===== src/rtl/prog_sequencer.sv =====
`default_nettype none
`timescale 1ns/1ps
// ============================================================================
// prog_sequencer : program store + fetch/issue sequencer for the 9-bit bus
//                  processor (mvi immediate supply, halt opcodes, watchdog).
// Revision       : 1.0
// ============================================================================
module prog_sequencer #(
    parameter int ADDR_W   = 5,
    parameter int WD_LIMIT = 7
) (
    input  logic              clock,
    input  logic              resetn,
    input  logic              start,
    input  logic              load_en,
    input  logic [ADDR_W-1:0] load_addr,
    input  logic [8:0]        load_data,
    input  logic              done,
    output logic [8:0]        DIN,
    output logic              run,
    output logic              busy,
    output logic              halted,
    output logic              err,
    output logic [ADDR_W-1:0] pc,
    output logic [7:0]        instr_count
);

    localparam int DEPTH = 2 ** ADDR_W;
    localparam int WD_W  = (WD_LIMIT > 2) ? $clog2(WD_LIMIT) : 1;
    // Last WAIT count before the watchdog fires; the HALT then lands exactly
    // WD_LIMIT cycles after the run pulse.
    localparam logic [WD_W-1:0] WD_LAST = WD_W'(WD_LIMIT - 2);

    typedef enum logic [1:0] {
        S_IDLE  = 2'd0,
        S_FETCH = 2'd1,
        S_WAIT  = 2'd2,
        S_HALT  = 2'd3
    } state_t;

    state_t            state, state_nx;
    logic [ADDR_W-1:0] pc_nx;
    logic [7:0]        cnt_nx;
    logic              err_nx;
    logic [2:0]        op_q, op_nx;
    logic [WD_W-1:0]   wd, wd_nx;
    logic              mem_we;
    logic [8:0]        mem [DEPTH];

    // Program store is deliberately not reset so a reset keeps the program.
    always_ff @(posedge clock) begin
        if (mem_we)
            mem[load_addr] <= load_data;
    end

    assign DIN    = mem[pc];
    assign busy   = (state == S_FETCH) || (state == S_WAIT);
    assign halted = (state == S_HALT);

    always_ff @(posedge clock or negedge resetn) begin
        if (!resetn) begin
            state       <= S_IDLE;
            pc          <= '0;
            instr_count <= '0;
            err         <= 1'b0;
            op_q        <= '0;
            wd          <= '0;
        end else begin
            state       <= state_nx;
            pc          <= pc_nx;
            instr_count <= cnt_nx;
            err         <= err_nx;
            op_q        <= op_nx;
            wd          <= wd_nx;
        end
    end

    always_comb begin
        state_nx = state;
        pc_nx    = pc;
        cnt_nx   = instr_count;
        err_nx   = err;
        op_nx    = op_q;
        wd_nx    = wd;
        run      = 1'b0;
        mem_we   = 1'b0;
        case (state)
            S_IDLE, S_HALT: begin
                mem_we = load_en;
                if (start) begin
                    pc_nx    = '0;
                    cnt_nx   = '0;
                    err_nx   = 1'b0;
                    state_nx = S_FETCH;
                end
            end
            S_FETCH: begin
                if (DIN[8]) begin
                    state_nx = S_HALT;
                end else begin
                    run      = 1'b1;
                    op_nx    = DIN[8:6];
                    pc_nx    = pc + 1'b1;
                    wd_nx    = '0;
                    state_nx = S_WAIT;
                end
            end
            S_WAIT: begin
                if (done) begin
                    // mvi consumed the word at pc as its immediate; skip it.
                    if (op_q == 3'd1)
                        pc_nx = pc + 1'b1;
                    if (instr_count != 8'hFF)
                        cnt_nx = instr_count + 8'd1;
                    state_nx = S_FETCH;
                end else if (wd == WD_LAST) begin
                    err_nx   = 1'b1;
                    state_nx = S_HALT;
                end else begin
                    wd_nx = wd + 1'b1;
                end
            end
            default: state_nx = S_IDLE;
        endcase
    end

endmodule
`default_nettype wire


===== config.mk =====
export PLATFORM = asap7
export DESIGN_NAME = prog_sequencer
export DESIGN_NICKNAME = d
export VERILOG_FILES = /design/src/rtl/prog_sequencer.sv
export SDC_FILE = /design/constraint.sdc
export NUM_CORES = 1
export LEC_CHECK = 0
export ABC_AREA = 0
export BUFFER_PORTS_ARGS = -buffer_cell BUFx2_ASAP7_75t_R
export CORE_MARGIN = 1.2
export CORE_UTILIZATION = 25
export CORNER = WC
export CTS_BUF_LIST = BUFx8_ASAP7_75t_R
export DETAILED_ROUTE_END_ITERATION = 10
export GPL_TIMING_DRIVEN = 0
export HOLD_SLACK_MARGIN = 10.0
export PLACE_DENSITY_LB_ADDON = 0.1
export RECOVER_POWER = 100
export SYNTH_ARGS = -nofsm -noshare
export SYNTH_HDL_FRONTEND = slang
export SYNTH_SLANG_ARGS = --single-unit

===== constraint.sdc =====
# times in ps, capacitances in fF
create_clock -name clock -period 690 [get_ports clock]
set_input_delay 138 -clock clock [delete_from_list [all_inputs] [get_ports clock]]
set_output_delay 138 -clock clock [all_outputs]
set_load 2 [all_outputs]

==> metrics.txt, run 1 <==
synthesized instance count=~1800; CTS tree=built; max capacitance violation total=0; 1st-iter DRT viols=about 300; first-pass GRT wire length=roughly 11 mm; # H-tree levels=2; share of cells above drive strength 1=0.2919; hold buffer count at cts=0; Critical Path RT=around 550 ps; P per Cell Area=about 9000 mW/mm^2; initial core utilization=0.2538; largest net degree at the start of global routing=22; Max Clk Rate=roughly 1200 MHz; clock-pin transition on the worst setup and hold timing paths=21 ps; Clock Latency Late Sink=~120 ps; Final Cycle Share=1.165; grt ovf=0; input/output buffers=43; Yosys top cell area share=0.3856; io pins=45; register area share after synthesis=0.4221; number of nets in the layout=around 1900; critical path type=reg -> out; final WL=approximately 7.8 mm; FP Rows=~110; DRC=0; post-synth cell types=37; Die ar.=0.001019 sq mm; Post-DRT Antenna Nets=0; unrepaired setup endpoints after global routing=true; Syn. warnings=1; Slew headroom=0.4610; Worst-Margin Slew=172.5 ps; R2R Path Start=pc[2]; Async SR Flop Fraction=0.06796; Avg WL per Cell=about 3.6 um; count of final hold-check violations=0; reg2reg setup slack=between 70 and 80 ps; Crit Path Max Fanout=10; top cell type by total area after synthesis=DFFHQNx1; violated checks=negative setup slack; VDD IR max=around 1.6 mV; Die W=approximately 32 um; Post-Route Skew=7.712 ps; worst min path class=in -> async; Total Routing Usage GR=0.09048; synth top area cells=DFFHQNx1, AO21x1, NOR2x1, NAND2x1, OA211x2; syn_area_per_cell=approximately 0.12 sq um; DRT Pass-1 Iters=4; CP arrival=666 ps; dpl hpwl=approximately 5.5 mm; chip height=~32 um; fill count=around 4000; clock root buffer=BUFx8; Setup TNS Final=-1057 ps; Final setup viols=10; Finished Cell Area=between 200 and 250 sq um; CTS Buf Count=44; Syn Std Cell Area=217.8 sq um; Max Slew Vio Count=0; CP endpoint kind=output pin; Leakage Power=around 3000 nW; Final WS setup=-113.6 ps; Period minus WS final=roughly 800 ps; diode count=0; vias in the first global route=around 14000; maximum clock insertion buffer count=3; P&R area growth vs syn=13.97%; RR Endpoint=pc[1]; vias post-DR=16770; Top FF cell, synth=DFFHQNx1; clock sinks=slightly above 300; FF+latch count, synth=around 300; outcome=finished, violations left; placed inst area=between 200 and 250 sq um; Core Region=around 860 sq um; Setup crit start kind=flip-flop; FF-to-FF path depth=10; RD Place Congestion=a little under 0.6; via/cell ratio=roughly 7.7
-- power by group --
part	leakage (nW)	total, W	internal [W]	switching, W
combinational	1780	0.000985	0.000549	0.000434
clock	196	0.000383	0.000219	0.000164
sequential	971	0.000923	0.000782	0.000140
total	2940	0.00229	0.00155	0.000737
-- flip-flops by register name (all words and copies together) (netlist names) --
name         cells
instr_count      8
mem            288
err              1
op_q             2
state            2
wd               3
pc               5
-- cell families after synthesis --
kind of cell	after synthesis	share of synthesized area
AO/OA/AOI/OAI	526	0.2386
XOR/XNOR	5	0.003749
adder cells (fa/ha/maj)	1	0.0006024
buffers and inverters	301	0.08642
flip-flops	309	0.4221
other	1	0.0002008
AND/OR/NAND/NOR	615	0.2483
-- placed cells by master, fill, tap and decap left out, types with 60 or more instances in the layout --
| cell type | netlist | final |
|---|---|---|
| AND3x1 | 64 | 60 |
| OA211x2 | 120 | 120 |
| NOR2x1 | 224 | 223 |
| AND2x2 | 64 | 63 |
| OR3x1 | 81 | 81 |
| DFFHQNx1 | 288 | 288 |
| BUFx2 | 100 | 144 |
| INVx1 | 145 | 157 |
| OA21x2 | 71 | 71 |
| AO21x1 | 296 | 295 |
| NAND2x1 | 165 | 161 |
-- worst max-delay path, stage by stage (launching register included) --
cell and delay [ps]:
DFFASRHQNx1 85, BUFx3 51, INVx3 41, OA211x2 72, OR3x1 56, AO33x2 65
OR3x1 57, BUFx6f 40, BUFx12f 31, BUFx2 35
-- final cells by class --
cell class                      count  area, sq um  area share
Multi-Input combinational cell   1147        107.4      0.4327
Sequential cell                   309        91.94      0.3704
Buffer                            154        16.81     0.06772
Clock buffer                       56        9.798     0.03947
Tap cell                          271        7.902     0.03183
Inverter                          146        6.474     0.02608
Timing Repair Buffer               61        5.905     0.02379
Clock inverter                     21        1.064    0.004288
Tie cell                           21       0.9185    0.003700
-- what timing repair did --
| action | 4_1_cts | 5_1_grt |
|---|---|---|
| pin swaps | 24 | 14 |
| cloned | 4 | 0 |
| resized for setup | 173 | 5 |
| endpoints found under the setup margin | 12 | 10 |
| setup buffers | 14 | 0 |
-- routing by layer --
metal / track usage / part of all wire / wire (um) / vias up
M2: 0.2249 / 0.44 / 3483 / 9748
M5: 0.01312 / 0.017 / 133 / 0
M6: 0 / 0 / 0 / 0
M1: - / - / - / 6064
M3: 0.1804 / 0.47 / 3688 / 859
M7: 0 / 0 / 0 / -
M4: 0.02047 / 0.068 / 529 / 97
-- Yosys cell counts, drive strengths merged (21+ instances only) --
master / number
OR3: 81
NAND2: 165
DFFHQN: 288
BUF: 155
AND3: 65
OA211: 120
NOR2: 224
OAI21: 23
DFFASRHQN: 21
AND2: 64
INV: 146
OA21: 71
AO21: 298
-- stage by stage --
| stage | setup slack, ps | hold slack, ps | instances | power, W | utilization |
|---|---|---|---|---|---|
| finish | -113.6 | 39.58 | 2186 | 0.002290 | 0.2893 |
| global route | -133.2 | 34.08 | 2186 | 0.002370 | 0.2893 |
| CTS | -115.5 | 33.87 | 2186 | 0.002295 | 0.2898 |
| detailed placement | -166.9 | 87.04 | 2092 | 0.001835 | 0.2677 |
| global placement | -167.3 | 86.20 | 2092 | 0.001834 | 0.2677 |
| floorplan | 58.18 | 82.94 | 1778 | 0.001659 | - |
-- worst max path at each step --
stage                     startpoint      to  slack (ps)  cells past startpoint
after floorplan                pc[0]  DIN[5]          58                     10
after global placement         pc[1]  DIN[2]        -167                     11
after detailed placement       pc[1]  DIN[3]        -167                     11
after CTS                      pc[0]  DIN[2]        -116                     12
after global routing           pc[0]  DIN[3]        -133                     11
final                          pc[2]  DIN[8]        -114                      9
No activity file was read; power rests on OpenSTA's default activity.
==> inputs of run 2 (changes only) <==
--- a/config.mk
+++ b/config.mk
@@ -5,7 +5,7 @@
 export SDC_FILE = /design/constraint.sdc
 export NUM_CORES = 1
 export LEC_CHECK = 0
-export ABC_AREA = 0
+export ABC_AREA = 1
 export BUFFER_PORTS_ARGS = -buffer_cell BUFx2_ASAP7_75t_R
 export CORE_MARGIN = 1.2
 export CORE_UTILIZATION = 25
==> run 2 against run 1 <==
Against the previous run:
- the flow still finishes with violations (negative setup slack)
- critical path depth grew 3
- final cell count grew 2.3%
- cell area grew 4.3%
- clock power grew 5%
- hold slack lost 2.6 ps
- sequential share of layout area shrank 1.5 points
- global-route usage shrank 0.079 points
==> metrics.txt, run 2 <==
Final setup viols=10; Final Cycle Share=1.083; fill count=about 4300; share of cells above drive strength 1=0.2491; Clock power frac=0.175; Avg WL per Cell=about 3.7 um; largest family of logic cells by synthesized area=compound AO/OA/AOI/OAI gates; critical path type=reg -> out; max FFs per register=roughly 290; worst min path class=in -> async; largest registers=mem x288, instr_count x8, pc x5; P per Cell Area=between 8000 and 9000 mW/mm^2; largest net degree at the start of global routing=22; Post-Route Utilization=0.2861; VDD IR max=around 1.7 mV; compound-gate portion of the synthesized area=0.2831; most common cell after layout, fill and taps aside=AO21x1; Leakage Power=3235 nW; Post-Route Skew=between 8 and 9 ps; Post-DRT Antenna Nets=0; simple-gate share of the synthesized area=0.2125; number of nets in the layout=about 1900; post-synth cell types=38; io pins=45; Max Clk Rate=roughly 1300 MHz; FF+latch count, synth=between 300 and 400; Yosys top cell area share=0.3669; Total Routing Usage GR=0.08969; R2R Path Start=state[0]; dpl hpwl=between 5 and 6 mm; Int Pwr=~0.0015 W; CTS tree=built; commonest cells after routing, fill and taps aside=AO21x1, NOR2x1, DFFHQNx1, BUFx2, INVx1; chip height=32.66 um; P&R area growth vs syn=13.08%; wl on M2=~3.6 mm; post-synthesis xor/xnor area fraction=0.001401; hold buffer count at cts=0; CTS Buf Count=44; register area share after synthesis=0.4017; Post-synth top cells=AO21x1, NOR2x1, DFFHQNx1, OA21x2, INVx1; CP arrival=609 ps; max capacitance violation total=0; first-pass GRT wire length=11.02 mm; critical path startpoint=pc[0]; top cell type by total area after synthesis=DFFHQNx1; M4 Wirelength=about 460 um; Max Slew Vio Count=0; outcome=finished, violations left; DRC=0; violated checks=negative setup slack; clock root buffer=BUFx8; clock-pin transition on the worst setup and hold timing paths=around 22 ps; post-synthesis adder-cell area fraction=0; sw power=0.0008111 W; vias in the first global route=around 15000; Syn. warnings=1; count of final hold-check violations=0; input/output buffers=36; FP Rows=between 100 and 150; Gate power share=0.460; vias post-DR=around 17000; synthesized instance count=between 1500 and 2000; Final WS setup=-57.28 ps; unrepaired setup endpoints after global routing=true; synth top area cells=DFFHQNx1, AO21x1, NOR2x1, OA21x2, OAI21x1; 1st-iter DRT viols=roughly 300; Core Region=about 900 sq um; final WL=slightly above 8 mm; pre-CTS setup slack=-112.3 ps; CP endpoint kind=output pin; Die W=about 33 um; Syn Std Cell Area=between 200 and 250 sq um; via/cell ratio=roughly 7.6; Critical Path RT=552 ps; Seq pwr share=0.366; syn_area_per_cell=around 0.13 sq um; Most flops, register=mem; reg2reg setup slack=about 0.20 ps; grt ovf=0; Setup crit start kind=flip-flop; most frequent cell after synthesis=AO21x1; diode count=0; initial core utilization=0.2530; Slew headroom=0.3984; DRT Pass-1 Iters=4; Sw Share=0.3519; # H-tree levels=2; Worst-Margin Slew=192.5 ps; wire length on M3=3.986 mm; Top FF cell, synth=DFFHQNx1; Async SR Flop Fraction=0.06796; Die ar.=approximately 0.0011 sq mm; Period minus WS final=about 750 ps; maximum clock insertion buffer count=3; RD Place Congestion=0.5783; clock sinks=~310; Clock Latency Late Sink=125 ps; Crit Path Max Fanout=10
run 2: changes by cell type after synthesis, sizes merged, moves of 18 or more:
cell   before  now
AND2       64   11
AND3       65   38
AO21      298  356
AOI21       5   41
INV       146  128
NAND2     165  101
NOR2      224  339
OA21       71  120
OA211     120    6
OAI21      23   91
OR3        81   30
run 2: path summary, 6_finish.rpt:
path                                  end  cells past startpoint
hold reg to reg                mem[18][5]                      2
max in group asynchronous           pc[1]                      1
min in group clock                    err                      3
hold / removal             instr_count[4]                      1
setup / recovery                   DIN[2]                     12
setup reg to reg               mem[13][8]                     10
run 2: worst max-delay path, stage by stage (launching register included):
cell	delay, ps
DFFASRHQNx1	93
BUFx6f	45
INVx8	19
BUFx12f	28
BUFx12f	30
BUFx12f	33
NAND2x1	16
AO32x1	53
OAI21x1	24
AOI21x1	25
NOR2x1	37
OAI21x1	25
BUFx3	38
run 2: what timing repair did:
item                                   4_1_cts  5_1_grt
gates cloned                                 4        1
setup endpoints to repair                   14       10
pin swaps                                   52       24
endpoints found under the hold margin        0        0
gates resized for setup                    211       13
setup buffers                               43        1
run 2: logic make-up (layout without fill, tap and decap cells):
group | after synthesis | count (layout)
buffers and inverters | 283 | 446
XOR/XNOR | 2 | 2
other | 1 | 21
AO/OA/AOI/OAI | 642 | 642
flip-flops | 309 | 309
AND/OR/NAND/NOR | 539 | 539
run 2: layout make-up:
| class | instances | area [sq um] | share of cell area |
|---|---|---|---|
| clock inverter | 17 | 0.8602 | 0.003324 |
| tie | 21 | 0.9185 | 0.003549 |
| clock buffer | 61 | 10.67 | 0.04124 |
| tap | 278 | 8.106 | 0.03132 |
| multi-input combinational | 1183 | 113.7 | 0.4392 |
| inverter | 128 | 6.051 | 0.02338 |
| sequential | 309 | 91.94 | 0.3552 |
| buffer | 155 | 18.34 | 0.07087 |
| timing repair buffer | 85 | 8.252 | 0.03189 |
run 2: through the flow:
step	power [W]	hold slack [ps]	instances	setup TNS, ps	instance area [sq um]
global route	0.002384	33.68	2237	-1586	258.8
detailed placement	0.001796	96.43	2110	-496.4	240.5
global placement	0.001796	95.66	2110	-519.7	240.5
floorplan	0.001595	94.02	1796	0	229.8
CTS	0.002313	33.68	2235	-500.4	264.1
finish	0.002305	36.97	2237	-452.5	258.8
run 2: per-layer routing:
layer / part of all wire / track usage / vias up
M7: 0.00024 / 0 / -
M6: 0 / 0 / 2
M5: 0.025 / 0.01702 / 4
M4: 0.056 / 0.01567 / 132
M3: 0.48 / 0.1833 / 819
M2: 0.43 / 0.2181 / 9992
M1: - / - / 6155
run 2: power by group through the flow:
stage / clock, W / sequential, W / combinational (W)
floorplan: 0 / 0.000840 / 0.000755
global placement: 0 / 0.000858 / 0.000938
detailed placement: 0 / 0.000858 / 0.000938
CTS: 0.000407 / 0.000844 / 0.00106
global route: 0.000424 / 0.000854 / 0.00111
finish: 0.000402 / 0.000843 / 0.00106
